==> src/rtl/bounce_pkg.sv <==
// ---------------------------------------------------------------------------
// bounce_pkg
// Shared definitions for the bouncing one-hot sequence decoder:
//   - state_t     : decoder tracking states (SEARCH, ACQUIRE, LOCKED)
//   - pos_width() : width of a binary index into an N-bit one-hot bus
//   - RST_*       : values the decoder returns to on reset
// ---------------------------------------------------------------------------
package bounce_pkg;

    typedef enum logic [1:0] {
        SEARCH  = 2'd0,
        ACQUIRE = 2'd1,
        LOCKED  = 2'd2
    } state_t;

    // A 1-bit index is still needed when N is 2 (or degenerate).
    function automatic int pos_width(input int n);
        return (n < 2) ? 1 : $clog2(n);
    endfunction

    localparam state_t RST_STATE  = SEARCH;
    localparam logic   RST_DIR    = 1'b1;
    localparam logic   RST_TC     = 1'b0;
    localparam logic   RST_ERR    = 1'b0;
    localparam int     RST_POS    = 0;
    localparam int     RST_PERIOD = 0;
    localparam int     RST_ERRCNT = 0;

endpackage

==> src/rtl/onehot_enc.sv <==
// ---------------------------------------------------------------------------
// onehot_enc
// Combinational one-hot to binary encoder with a validity flag.
// Ports:
//   i_onehot  in  N  sampled pattern
//   o_idx     out P  index of the set bit (meaningful only when o_valid)
//   o_valid   out 1  exactly one bit of i_onehot is set
// ---------------------------------------------------------------------------
module onehot_enc
    import bounce_pkg::*;
#(
    parameter int N = 8,
    parameter int P = pos_width(N)
) (
    input  logic [N-1:0] i_onehot,
    output logic [P-1:0] o_idx,
    output logic         o_valid
);

    logic [N-1:0] w_minus1;

    // OR-ing the indices of all set bits is exact for a one-hot input; for
    // other inputs the index is garbage but o_valid is low.
    always_comb begin
        o_idx = '0;
        for (int i = 0; i < N; i++) begin
            if (i_onehot[i]) begin
                o_idx = o_idx | P'(i);
            end
        end
    end

    // x & (x-1) clears the lowest set bit; zero result means at most one bit.
    assign w_minus1 = i_onehot - N'(1);
    assign o_valid  = (i_onehot != '0) && ((i_onehot & w_minus1) == '0);

endmodule

==> src/rtl/bounce_decoder.sv <==
// ---------------------------------------------------------------------------
// bounce_decoder
// Receive-side monitor for a bouncing one-hot pattern. Recovers position and
// sweep direction, locks onto the bounce sequence, pulses tc on every LSB
// arrival while locked, counts periods and flags sequence violations.
//
// Ports:
//   clk           in  1              rising-edge clock
//   rstna         in  1              synchronous active-low reset
//   ena           in  1              q_in carries a new sample this cycle
//   q_in          in  N              observed pattern
//   pos           out P              index of last accepted position
//   dir           out 1              1 = moving toward LSB, 0 = toward MSB
//   locked        out 1              tracking a valid sequence
//   tc            out 1              pulse: LSB reached while locked
//   err           out 1              pulse: sequence violation while locked
//   period_count  out COUNTER_WIDTH  wrapping count of LSB arrivals
//   err_count     out ERR_WIDTH      saturating violation count
//
// Build option: BOUNCE_DEC_ERRCNT_EN enables the err_count counter; when it
// is not defined err_count is tied to zero and has no storage.
// ---------------------------------------------------------------------------
module bounce_decoder
    import bounce_pkg::*;
#(
    parameter int N             = 8,
    parameter int COUNTER_WIDTH = 8,
    parameter int ERR_WIDTH     = 8,
    parameter int P             = pos_width(N)
) (
    input  logic                     clk,
    input  logic                     rstna,
    input  logic                     ena,
    input  logic [N-1:0]             q_in,
    output logic [P-1:0]             pos,
    output logic                     dir,
    output logic                     locked,
    output logic                     tc,
    output logic                     err,
    output logic [COUNTER_WIDTH-1:0] period_count,
    output logic [ERR_WIDTH-1:0]     err_count
);

    localparam logic [P-1:0] POS_MAX = P'(N - 1);
    localparam logic [P:0]   ONE_E   = (P + 1)'(1);

    state_t                   r_state, w_state_nx;
    logic [P-1:0]             r_pos, w_pos_nx;
    logic                     r_dir, w_dir_nx;
    logic                     r_tc, w_tc_nx;
    logic                     r_err, w_err_nx;
    logic [COUNTER_WIDTH-1:0] r_period, w_period_nx;

    logic [P-1:0]             w_idx;
    logic                     w_valid;
    logic [P-1:0]             w_exp_idx;
    logic                     w_exp_dir;
    logic [P:0]               w_idx_e, w_pos_e;
    logic                     w_adjacent;

    onehot_enc #(
        .N (N),
        .P (P)
    ) u_enc (
        .i_onehot (q_in),
        .o_idx    (w_idx),
        .o_valid  (w_valid)
    );

    // Expected next position while locked, reflecting at either end.
    always_comb begin
        w_exp_idx = r_pos;
        w_exp_dir = r_dir;
        if (r_dir) begin
            if (r_pos == '0) begin
                w_exp_idx = P'(1);
                w_exp_dir = 1'b0;
            end else begin
                w_exp_idx = r_pos - P'(1);
            end
        end else begin
            if (r_pos == POS_MAX) begin
                w_exp_idx = POS_MAX - P'(1);
                w_exp_dir = 1'b1;
            end else begin
                w_exp_idx = r_pos + P'(1);
            end
        end
    end

    // One extra bit so that pos+1 at the top end cannot wrap into index 0.
    assign w_idx_e    = {1'b0, w_idx};
    assign w_pos_e    = {1'b0, r_pos};
    assign w_adjacent = (w_idx_e == w_pos_e + ONE_E) || (w_pos_e == w_idx_e + ONE_E);

    always_comb begin
        w_state_nx  = r_state;
        w_pos_nx    = r_pos;
        w_dir_nx    = r_dir;
        w_tc_nx     = 1'b0;
        w_err_nx    = 1'b0;
        w_period_nx = r_period;
        if (ena) begin
            case (r_state)
                SEARCH: begin
                    if (w_valid) begin
                        w_pos_nx   = w_idx;
                        w_state_nx = ACQUIRE;
                    end
                end
                ACQUIRE: begin
                    if (!w_valid) begin
                        w_state_nx = SEARCH;
                    end else begin
                        w_pos_nx = w_idx;
                        if (w_adjacent) begin
                            // Locking never raises tc, even when landing on 0.
                            w_dir_nx   = (w_idx < r_pos);
                            w_state_nx = LOCKED;
                        end
                    end
                end
                LOCKED: begin
                    if (w_valid && (w_idx == w_exp_idx)) begin
                        w_pos_nx = w_idx;
                        w_dir_nx = w_exp_dir;
                        if (w_idx == '0) begin
                            w_tc_nx     = 1'b1;
                            w_period_nx = r_period + COUNTER_WIDTH'(1);
                        end
                    end else begin
                        w_err_nx = 1'b1;
                        if (w_valid) begin
                            w_pos_nx   = w_idx;
                            w_state_nx = ACQUIRE;
                        end else begin
                            w_state_nx = SEARCH;
                        end
                    end
                end
                default: begin
                    w_state_nx = SEARCH;
                end
            endcase
        end
    end

    always_ff @(posedge clk) begin
        if (!rstna) begin
            r_state  <= RST_STATE;
            r_pos    <= P'(RST_POS);
            r_dir    <= RST_DIR;
            r_tc     <= RST_TC;
            r_err    <= RST_ERR;
            r_period <= COUNTER_WIDTH'(RST_PERIOD);
        end else begin
            r_state  <= w_state_nx;
            r_pos    <= w_pos_nx;
            r_dir    <= w_dir_nx;
            r_tc     <= w_tc_nx;
            r_err    <= w_err_nx;
            r_period <= w_period_nx;
        end
    end

`ifdef BOUNCE_DEC_ERRCNT_EN
    logic [ERR_WIDTH-1:0] r_err_count;

    always_ff @(posedge clk) begin
        if (!rstna) begin
            r_err_count <= ERR_WIDTH'(RST_ERRCNT);
        end else if (w_err_nx && (r_err_count != '1)) begin
            r_err_count <= r_err_count + ERR_WIDTH'(1);
        end
    end

    assign err_count = r_err_count;
`else
    assign err_count = '0;
`endif

    assign pos          = r_pos;
    assign dir          = r_dir;
    assign locked       = (r_state == LOCKED);
    assign tc           = r_tc;
    assign err          = r_err;
    assign period_count = r_period;

endmodule

==> config.mk <==
export PLATFORM = ihp-sg13g2
export DESIGN_NAME = bounce_decoder
export DESIGN_NICKNAME = d
export VERILOG_FILES = /design/src/rtl/bounce_pkg.sv /design/src/rtl/onehot_enc.sv /design/src/rtl/bounce_decoder.sv
export SDC_FILE = /design/constraint.sdc
export NUM_CORES = 1
export LEC_CHECK = 0
export ABC_AREA = 1
export BUFFER_PORTS_ARGS = -buffer_cell sg13g2_buf_2
export CORE_AREA = 20 20 97 100
export DETAILED_ROUTE_END_ITERATION = 7
export DIE_AREA = 0 0 117 120
export GPL_ROUTABILITY_DRIVEN = 0
export HOLD_SLACK_MARGIN = 0.02
export PLACE_DENSITY_LB_ADDON = 0.15
export SETUP_SLACK_MARGIN = 0.1
export SYNTH_ARGS = -nofsm -noshare
export SYNTH_HDL_FRONTEND = slang
export SYNTH_SLANG_ARGS = --single-unit
==> constraint.sdc <==
create_clock -name clk -period 2.55 [get_ports clk]
set_clock_uncertainty 0.15 [all_clocks]
set_input_delay 0.1275 -clock clk [delete_from_list [all_inputs] [get_ports clk]]
set_output_delay 0.1275 -clock clk [all_outputs]
set_load 0.05 [all_outputs]
; ---- Word level (Yosys, flattened, before mapping)
; Cells that the tools add are included.
[word_totals]
register_bits = 16
inputBits = 11
output_inout_bits = 23
[classes]
n_addsub = 6
magnitude_cmp = 1
n_eq_ne = 12
mux = 28
n_bitwise = 1
reduce_logical = 17
[ops]
columns = operator, n
row1 = 3-bit two-way mux, 9
row2 = 2-bit two-way mux, 6
row3 = 4-bit AND reduction, 3
row4 = 1-bit two-way mux, 10
row5 = "3-bit by 1-bit adder with 4-bit output, second input constant", 2
row6 = "8-bit by 1-bit adder with 8-bit output, second input constant", 1
row7 = 8-bit bitwise AND, 1
row8 = 3-bit by 4-bit == test with 1-bit output, 2
row9 = 8-bit logical NOT, 1
row10 = "2-bit != test, second input constant", 4
row11 = 8-bit nonzero test, 1
row12 = "8-bit by 1-bit subtractor with 8-bit output, second input constant", 1
row13 = 3-bit logical NOT, 2
row14 = 2-bit case mux with 3 select lines, 1
row15 = 3-bit case mux with 2 select lines, 1
row16 = 5-bit AND reduction, 1
row17 = 2-bit nonzero test, 2
row18 = "3-bit by 1-bit adder with 3-bit output, second input constant", 1
row19 = 3-bit == test, 1
row20 = "3-bit == test, second input constant", 1
row21 = 3-bit < comparator, 1
row22 = "3-bit != test, second input constant", 1
row23 = 3-bit AND reduction, 1
row24 = "3-bit by 1-bit subtractor with 3-bit output, second input constant", 1
row25 = 9 further kinds, 10

; ---- Longest topological paths before layout
; Gate-level depths: netlist (run 1).
[logic_depth]
depth_word = 13
ltp_mapped = 14
ltp_nobuf = 14

; ---- Hierarchy
; Synthesis (run 1) repeated with hierarchy kept, for this count alone.
[hier_totals]
cells_unflattened = 180
area_unflattened_um2 = 2182.7
[modules_own_cells]
columns = module, n_inst, cells_each, area_each_um2, seq_area_each_um2
row1 = bounce_decoder, 1, 153, 1950.5, 783.8
row2 = onehot_enc, 1, 27, 232.2, 0.0

; ---- Worst setup path after synthesis (run 1)
; Ideal clock, no wire load.
[synth_timing]
path_kind = reg2reg
startpoint = register r_pos[1] (netlist: pos[1])
endpoint = register r_period[4] (netlist: period_count[4])
t_arrival_ns = 1.283
t_required_ns = 2.276
setup_slack_ns = 0.993
stages_incl_launch_ff = 14
path_buffers = 0
cell_sequence = dfrbpq_1 > nand2_1 > inv_1 > nand2b_1 > nand2_1 > nand2_1 > nand2_1 > nand2_2 > nor2_2 > nand3_1 > nor2_2 > nand2_2 > nand2_1 > a21oi_1
[synth_via]
elab_chain_len = 6
word_cells_on_any_way = 10
[synth_lines]
columns = element, line_no
row1 = start: declaration, bounce_decoder.sv:48  ; logic [P-1:0] r_pos, w_pos_nx;
row2 = start signal: assignment, bounce_decoder.sv:151  ; r_pos <= P'(RST_POS);
row3 = start signal: assignment, bounce_decoder.sv:158  ; r_pos <= w_pos_nx;
row4 = 3-bit by 1-bit adder with 3-bit output (tied with other cells), bounce_decoder.sv:86  ; w_exp_idx = r_pos + P'(1);
row5 = "3-bit two-way mux, on equally long branches", "bounce_decoder.sv:82, bounce_decoder.sv:75"
row6 = 3-bit two-way mux (*), bounce_decoder.sv:74  ; if (r_dir) begin
row7 = 3-bit == test (*), bounce_decoder.sv:124  ; if (w_valid && (w_idx == w_exp_idx)) begin
row8 = 1-bit logical AND (*), bounce_decoder.sv:124
row9 = 4-bit AND reduction (no line) (*), -
row10 = end signal: assignment, bounce_decoder.sv:155  ; r_period <= COUNTER_WIDTH'(RST_PERIOD);
row11 = end signal: assignment, bounce_decoder.sv:162  ; r_period <= w_period_nx;
row12 = end: declaration, bounce_decoder.sv:52  ; logic [COUNTER_WIDTH-1:0] r_period, w_period_nx;
; Mark *: on every way between the ends. The rest lies on a longest branch, timed or not.
; A chain may end at the register's enable or synchronous reset.

; ---- Worst setup path in the final report (run 1)
[layout_timing]
startpoint = input q_in[7]
endpoint = register r_period[2] (netlist: period_count[2])
[layout_via]
elab_chain_len = 6
word_cells_on_any_way = 10
[layout_lines]
columns = element, line_no
row1 = start: declaration, bounce_decoder.sv:34  ; input logic [N-1:0] q_in,
row2 = 8-bit by 1-bit subtractor with 8-bit output, onehot_enc.sv:34  ; assign w_minus1 = i_onehot - N'(1);
row3 = 8-bit bitwise AND, onehot_enc.sv:35  ; assign o_valid = (i_onehot != '0) && ((i_onehot & w_minus1) == '0);
row4 = 8-bit logical NOT, onehot_enc.sv:35
row5 = 1-bit logical AND, onehot_enc.sv:35
row6 = 1-bit logical AND, bounce_decoder.sv:124
row7 = 4-bit AND reduction (no line) (*), -
; Marks and branches as above.

==> impl_metrics.toml, run 1 <==
[clock_tree]
cts_root_buf = "buf_4"
cts_setup_buffers = 0
cts_htree_levels = 2
worst_skew_pair.late_latency_ps = 180
number_of_buffers_added_by_the_clock_tree_synthesis_step = 5
cts_tree = "done"
postCtsResizedCells = 0
cts_sinks = 16
clock_pin_slew_worst_setup_and_hold_paths_ps = 40
cts_max_path_buffers = 2

[drt]
vias_per_cell = 5.16
route.detailed.wl_per_inst_um = 18.1
antenna_violating_nets_post_route = 0
totalWireLength_mm = 4.27
detailroute.via_count = 1217
drt-initial-drc-count = 89
drc = 0
drtPass1Iterations = 4

[layout]
fin_area_mm2 = 0.00267
drive_gt1_frac = 0.195
finalNonFillerCells = 236
flow.area_growth_from_synthesis_pct = 17.7
diode_count = 0
finished_core_util = 0.461
design.final.nets = 249

[place]
dp_cells = 230
detailed_place_hpwl_mm = 3.56
placement.setup.worst_slack_ps = 746
buffers_on_ports = 25
post_dp_cell_area_mm2 = 0.00259

[job]
maxCapViolCount = 0

[worst_setup_path]
criticalPathCategory = "in -> reg"
startpoint_type = "input pin"
critPathCaptureType = "register"
slowest_delay_ps = 270
critical_path_peak_fanout = 7
cp.arrival_ps = 1540
critical_path_required_ps = 2470
cp_cell_instances = "buf_2 > nor2_1 > nand3_1 > xnor2_1 > nand2_2 > nor2_2 > nand3_1 > nor2_2 > nand2_2 > nand2_1 > a21oi_1"
critical-path-slowest-cell = "nand3_1"

[run_status]
outcome = "complete, no violations"

[synthesis]
proportion_of_netlist_area_held_by_the_largest_area_contributor = 0.345
syn_area_per_cell_um2 = 11.8
synth_seq_cells = 16
netlist_area_mm2 = 0.00227
synth.area.top_cells = "dfrbpq_1 (35%), nand2_1 (17%), nand3_1 (8.8%)"
seq_area_frac_synth = 0.345
synthMostInstantiatedCell = "nand2_1"
netlist-cell-type-count = 24
post-synth-top-area-cell = "dfrbpq_1"
synth.top_cells.by_count = "nand2_1 (52), nand3_1 (22)"
ys.flop_type = "dfrbpq_1"
synthesis.instances = 192
synthesis.yosys.warnings = 1

[die]
num_rows = 20
io_pins = 34
placeableCoreArea_mm2 = 0.00581
height_of_the_chip_um = 120
tapCellCount = 0
die-area_mm2 = 0.0140
die_width_um = 117
starting_density_of_the_core = 0.391

[power_and_ir_drop]
p_leak_nw = 203
ir_worst_vdd_mv = 2.06
design_power_total_mw = 0.516
power.density_mw_per_mm2 = 193

[timing]
setup-tns-final_ps = 0
rsz0062_at_grt = "no"
post-route-period-util = 0.635
relSlewSlack = 0.834
max_fanout_violation_count = 0
max_slew.worst_pin.slew_ps = 417
hold_ws_ps = 99.4
timing_hold_violations_final = 0
final.min_clock_period_ps = 1620
least_setup_slack_across_all_paths_after_layout_ps = 930
maxSlewViolCount = 0
timing.final.setup_violations = 0
timing.fmax_ghz = 0.617

[grt]
global_route.overflow_total = 0
antenna_found_initial = 0
largest_net_degree_at_the_start_of_global_routing = 9
track_usage = 0.0441
grt_pass1_vias = 1169
grt_first_pass_wirelength_mm = 6.98

[min_path]
worstHoldPathType = "in -> reg"
[cell usage in the layout (no fill, tap or decap), drive strengths merged]
master,n
nor2b,3
nand3,22
nor2,22
nand3b,2
and3,1
nand2b,3
xor2,1
xnor2,6
buf,31
inv,17
dlygate4sd3,1
and2,2
nor3,2
a21oi,16
nor4,1
tielo,8
dfrbpq,16
tiehi,16
o21ai,7
nand2,59
[state kept, by name, summed over array words and instances (netlist names)]
register and count:
dir 1, err 1, pos 3, tc 1, r_state 2, period_count 8
[path summary, 6_finish.rpt]
check,slack (ps),end,depth (start not counted),from
worst min-delay path,100,period_count[5]$_SDFFE_PN0P_,4,q_in[2]
worst max register to register,960,period_count[2]$_SDFFE_PN0P_,11,pos[1]$_SDFFE_PN0P_
worst max-delay path,930,period_count[2]$_SDFFE_PN0P_,11,q_in[7]
worst min register to register,170,period_count[6]$_SDFFE_PN0P_,2,period_count[6]$_SDFFE_PN0P_
[logic make-up (layout without fill, tap and decap cells)]
kind of cell / Yosys count / in the layout / synth area share
buf+inv: 27 / 49 / 0.0767
xor+xnor: 7 / 7 / 0.0447
compound gates: 23 / 23 / 0.0919
other cells: 2 / 24 / 0.00639
flops: 16 / 16 / 0.345
simple gates: 117 / 117 / 0.435
[per-layer routing]
metal | up-vias | global-route usage | routed length (um)
Metal5 | - | 0 | 0
Metal1 | 682 | - | -
Metal4 | 0 | 0 | 63
Metal3 | 18 | 0.0668 | 1840
Metal2 | 517 | 0.117 | 2370
[layout make-up]
type | instances | area [um2]
fillers | 379 | 3130
multi-input cells | 147 | 1300
flip-flops and latches | 16 | 784
repair buffers | 27 | 250
tie cells | 24 | 174
inverters | 17 | 94.3
clock buffers | 5 | 72.6
[repair_timing]
item | 4_1_cts | 5_1_grt
endpoints found under the setup margin | 0 | 0
endpoints found under the hold margin | 4 | 0
hold buffers | 1 | 0
[power breakdown]
part | switching, mW | internal [mW]
clock | 0.0585 | 0.0717
sequential | 0.000762 | 0.338
combinational | 0.0342 | 0.0123
total | 0.0935 | 0.422
[critical path, delay by kind of cell]
family / cells / cell delay (ps)
and+or+nand+nor: 8 / 1060
xor gates and xnor gates: 1 / 230
buffers and inverters: 1 / 70
AOI/OAI and AO/OA: 1 / 60
Note: power is estimated with default switching activity, not from simulation.
==> run 2: changes to the inputs <==
- clock period: 2.55 -> 1.4 ns (I/O delays scaled with it)
==> run 2 against run 1 <==
Sequential share of layout area fell by 3.9 points. Die area stayed put. Sequential power increased by 82%. Global-route usage increased by 0.48 points. Critical path type is now reg -> reg. Combinational power increased by 120%. Via count rose by 12%. Critical path depth shrank 2. The flow now finishes with violations (negative setup slack). First-iteration DRC count is 10% lower. Routed wire length rose by 11%. Register-to-register slack got worse by 1000 ps. Total power rose by 92%. Non-clock buffer count up 44.
==> impl_metrics.toml, run 2 (synthesis gave the netlist of run 1 again) <==
[power_and_ir_drop]
design_power_total_mw = 0.991
power.switching_fraction = 0.187
switching_power_mw = 0.185
clock_power_share = 0.273
p_leak_nw = 179
p_int_mw = 0.806
power.density_mw_per_mm2 = 318
pwr-share-seq = 0.623
ir_worst_vdd_mv = 10.4
comb_power_share = 0.104

[clock_tree]
cts_tree = "done"
number_of_buffers_added_by_the_clock_tree_synthesis_step = 5
cts_htree_levels = 2
cts_sinks = 16
cts_root_buf = "buf_4"
worst_skew_pair.late_latency_ps = 180
cts_max_path_buffers = 2
clock_pin_slew_worst_setup_and_hold_paths_ps = 40

[layout]
finalNonFillerCells = 283
layout_commonest_cell = "nand2_1"
diode_count = 0
flow.area_growth_from_synthesis_pct = 37.5
finished_core_util = 0.538
design.final.nets = 293
number_of_flip_flops_under_the_largest_register_name = 8
drive_gt1_frac = 0.254
final_cell_mix = "nand2_1 (45), buf_1 (42), buf_2 (28)"

[timing]
relSlewSlack = 0.939
max_slew.worst_pin.slew_ps = 154
post-route-period-util = 1.04
least_setup_slack_across_all_paths_after_layout_ps = -56.6
setup-tns-final_ps = -272
final.min_clock_period_ps = 1460
timing.fmax_ghz = 0.687
timing_hold_violations_final = 0
timing.final.setup_violations = 9
max_fanout_violation_count = 0
maxSlewViolCount = 0
rsz0062_at_grt = "yes"

[drt]
drc = 0
drt-initial-drc-count = 80
drtPass1Iterations = 4
routedLengthmetal2_mm = 2.68
detailroute.via_count = 1362
detailroute.wirelength.metal4_um = 36
vias_per_cell = 4.81
antenna_violating_nets_post_route = 0
route.detailed.wl_per_inst_um = 16.7
dr_wl_metal3_mm = 2.02
totalWireLength_mm = 4.73

[worst_setup_path]
criticalPathCategory = "reg -> reg"
critPathCaptureType = "register"
critical_path_required_ps = 1320
critical_path_peak_fanout = 7
startpoint_type = "register"
cp.arrival_ps = 1370

[place]
dp_cells = 270
buffers_on_ports = 25
detailed_place_hpwl_mm = 3.87

[die]
die_width_um = 117
height_of_the_chip_um = 120
tapCellCount = 0
num_rows = 20
placeableCoreArea_mm2 = 0.00581
die-area_mm2 = 0.0140
io_pins = 34
starting_density_of_the_core = 0.391

[job]
maxCapViolCount = 0

[grt]
grt_pass1_vias = 1342
track_usage = 0.0488
grt_first_pass_wirelength_mm = 7.70
largest_net_degree_at_the_start_of_global_routing = 8
antenna_found_initial = 0
global_route.overflow_total = 0

[run_status]
violated_checks = "negative setup slack"
outcome = "complete, but fails checks"

[min_path]
worstHoldPathType = "in -> reg"
run 2: worst max-delay path, stage by stage, from the launching register on:
cell and delay, ps:
dfrbpq_2 200, nor2_2 80, nand2b_2 120, nand3_1 90, nand2_2 50, xnor2_1 120, nand3_1 140, nor2_2 170
nand3_1 130, a21oi_2 90
run 2: worst paths after layout:
| kind | cells past startpoint | endpoint | slack (ps) | startpoint |
|---|---|---|---|---|
| worst min register to register | 2 | period_count[5]$_SDFFE_PN0P_ | 160 | period_count[5]$_SDFFE_PN0P_ |
| worst max register to register | 9 | period_count[2]$_SDFFE_PN0P_ | -60 | pos[1]$_SDFFE_PN0P_ |
| worst min-delay path | 5 | err$_SDFF_PN0_ | 50 | ena |
| worst max-delay path | 9 | period_count[2]$_SDFFE_PN0P_ | -60 | pos[1]$_SDFFE_PN0P_ |
run 2: final cells by class:
cell class	instances	area, um2
timing repair buffer	71	601
fill	360	2680
clock buffer	8	94.3
inverter	17	102
sequential	16	793
tie	24	174
multi-input combinational	147	1360
run 2: what timing repair did:
item                                    CTS  global route
endpoints found under the setup margin   11            12
hold buffers                              1             2
pin swaps                                 6             6
setup buffers                             1             1
resized for setup                         4             9
endpoints found under the hold margin     6             3
run 2: through the flow:
| stage | cell area [um2] | hold WS, ps | setup WS (ps) |
|---|---|---|---|
| 6_report | 3120 | 49.0 | -56.6 |
| 5_1_grt | 3120 | 75.2 | -197 |
| 4_1_cts | 3050 | -11.1 | -26.7 |
| 2_1_floorplan | 2460 | 5.56 | -5.78 |
| 3_5_place_dp | 2910 | 141 | -72.3 |
| 3_3_place_gp | 2910 | 140 | -33.1 |
run 2: power by group through the flow:
stage	clock (mW)	sequential [mW]	combinational [mW]
final	0.271	0.618	0.103
after global routing	0.304	0.617	0.114
after CTS	0.283	0.618	0.0967
after detailed placement	0	0.625	0.0942
after global placement	0	0.625	0.0935
after floorplan	0	0.626	0.0636
run 2: per-layer routing:
metal	up-vias	part of all wire	track usage
Metal5	-	0	0
Metal3	8	0.43	0.0744
Metal2	578	0.57	0.129
Metal4	0	0.0076	0
Metal1	776	-	-
==> run 3: changes to the inputs <==
- clock period: 1.4 -> 1.5 ns (I/O delays scaled with it)
==> run 3 against run 2 <==
The flow now finishes without violations. Critical path depth up 2. Sequential share of layout area rose by 2.0 points. First-iteration DRC count is 39% lower. Flip-flop and latch count stayed put. Routed wire length shrank 6.7%. Combinational power is 19% lower. Sequential power is 6.6% lower. Clock power down 7%. Total power is 7.8% lower. Largest cell class unchanged. Highest routed layer unchanged.
==> impl_metrics.toml, run 3 (synthesis gave the netlist of run 1 again) <==
[clock_tree]
cts_htree_levels = 2
cts_max_path_buffers = 2
cts_tree = "done"
number_of_buffers_added_by_the_clock_tree_synthesis_step = 5
cts_sinks = 16
clock_pin_slew_worst_setup_and_hold_paths_ps = 40
worst_skew_pair.late_latency_ps = 190
cts_root_buf = "buf_4"

[power_and_ir_drop]
p_leak_nw = 187
ir_worst_vdd_mv = 2.61
power.density_mw_per_mm2 = 316

[grt]
grt_pass1_vias = 1331
grt_first_pass_wirelength_mm = 7.56
global_route.overflow_total = 0
antenna_found_initial = 0
track_usage = 0.0477
largest_net_degree_at_the_start_of_global_routing = 8

[worst_setup_path]
critical_path_required_ps = 1420
r2r-start = "pos[0]$_SDFFE_PN0P_"
timing.critical_path.depth = 11
critical_path.most_common_cell = "nand2_2"
critical_path_buf_inv_count = 0
critical_path_peak_fanout = 7
critPathCaptureType = "register"
worstReg2RegEnd = "period_count[3]$_SDFFE_PN0P_"
critical-path-slowest-cell = "dfrbpq_2"
r2r.worst_path.cells = 11
critPathTopFamily = "simple AND/OR/NAND/NOR gates"
internal_reg_to_reg_setup_slack_ps = 10
cp.arrival_ps = 1410
criticalPathCategory = "reg -> reg"
startpoint_type = "register"
slowest_delay_ps = 210
cp_cell_instances = "nor2_2 > nand2b_1 > nand2_1 > nand2_2 > nand2_2 > xnor2_1 > nand3_1 > nor2_2 > nand2_2 > nand2_1 > a21oi_1"

[die]
io_pins = 34
num_rows = 20
die-area_mm2 = 0.0140
tapCellCount = 0
height_of_the_chip_um = 120
starting_density_of_the_core = 0.391
die_width_um = 117
placeableCoreArea_mm2 = 0.00581

[run_status]
outcome = "complete, no violations"

[drt]
drtPass1Iterations = 4
route.detailed.wl_per_inst_um = 17.1
vias_per_cell = 4.95
drt-initial-drc-count = 49
drc = 0
totalWireLength_mm = 4.42
detailroute.via_count = 1278
antenna_violating_nets_post_route = 0

[layout]
drive_gt1_frac = 0.252
finished_core_util = 0.498
final_cell_mix = "nand2_1 (44), buf_2 (25), buf_1 (23)"
design.final.nets = 268
layout_commonest_cell = "nand2_1"
flow.area_growth_from_synthesis_pct = 27.3
diode_count = 0
fin_area_mm2 = 0.00289
number_of_flip_flops_under_the_largest_register_name = 8

[place]
detailed_place_hpwl_mm = 3.61
buffers_on_ports = 25
placement.setup.worst_slack_ps = -50.5
post_dp_cell_area_mm2 = 0.00269

[timing]
rsz0062_at_grt = "yes"
max_slew.worst_pin.slew_ps = 140
timing.final.setup_violations = 0
maxSlewViolCount = 0
post-route-period-util = 0.991
relSlewSlack = 0.944
least_setup_slack_across_all_paths_after_layout_ps = 13.9
hold_ws_ps = 62.4
max_fanout_violation_count = 0
timing.fmax_ghz = 0.673
final.min_clock_period_ps = 1490
timing_hold_violations_final = 0

[min_path]
hold_depth = 5
min-delay-start = "ena"
worstHoldPathType = "in -> reg"
hold_end = "err$_SDFF_PN0_"

[job]
maxCapViolCount = 0
-- run 3: changes by cell type in the layout (fill, tap and decap cells not counted), moves of 2 or more --
cell and delta:
buf_1 -19, buf_2 -3, dlygate4sd3_1 -2, nor2_1 +2, nor2_2 -2
-- run 3: stage by stage --
stage | TNS [ps] | power [mW] | std cells
6_report | 0 | 0.914 | 258
5_1_grt | -1370 | 0.955 | 258
4_1_cts | 0 | 0.926 | 256
3_5_place_dp | -238 | 0.662 | 241
3_3_place_gp | -37.4 | 0.662 | 241
2_1_floorplan | 0 | 0.644 | 214
-- run 3: what timing repair did --
item / CTS / global route
resized for setup: 3 / 7
setup buffers: 6 / 2
pin swaps: 8 / 7
endpoints found under the hold margin: 6 / 0
hold buffers: 1 / 0
setup endpoints to repair: 8 / 13
-- run 3: tightest hold or removal path, cell delays in order --
cell	delay, ps
buf_2	60
inv_1	90
nor2_1	80
nand2_1	40
a21oi_1	30
-- run 3: layout make-up --
class / instances / area, um2
fillers: 383 / 2910
multi-input cells: 147 / 1340
flip-flops and latches: 16 / 793
inverters: 17 / 98.0
clock buffers: 8 / 94.3
repair buffers: 46 / 388
tie cells: 24 / 174
-- run 3: how the worst max path moves through the flow --
| stage | to | start |
|---|---|---|
| 6_report | period_count[3]$_SDFFE_PN0P_ | pos[0]$_SDFFE_PN0P_ |
| 2_1_floorplan | period_count[4]$_SDFFE_PN0P_ | pos[0]$_SDFFE_PN0P_ |
| 3_3_place_gp | period_count[3]$_SDFFE_PN0P_ | q_in[3] |
| 5_1_grt | period_count[3]$_SDFFE_PN0P_ | pos[0]$_SDFFE_PN0P_ |
| 4_1_cts | period_count[3]$_SDFFE_PN0P_ | pos[1]$_SDFFE_PN0P_ |
| 3_5_place_dp | period_count[3]$_SDFFE_PN0P_ | q_in[3] |
-- run 3: routing by layer --
layer	vias to the layer above	track usage	wire length [um]
Metal1	722	-	-
Metal2	542	0.122	2380
Metal3	14	0.0754	1950
Metal4	0	0	82
Metal5	-	0	0
-- run 3: report_power, final --
part	internal [mW]	switching [mW]	total [mW]
combinational	0.0239	0.0598	0.0838
clock	0.145	0.109	0.253
sequential	0.575	0.00141	0.577
total	0.744	0.170	0.914
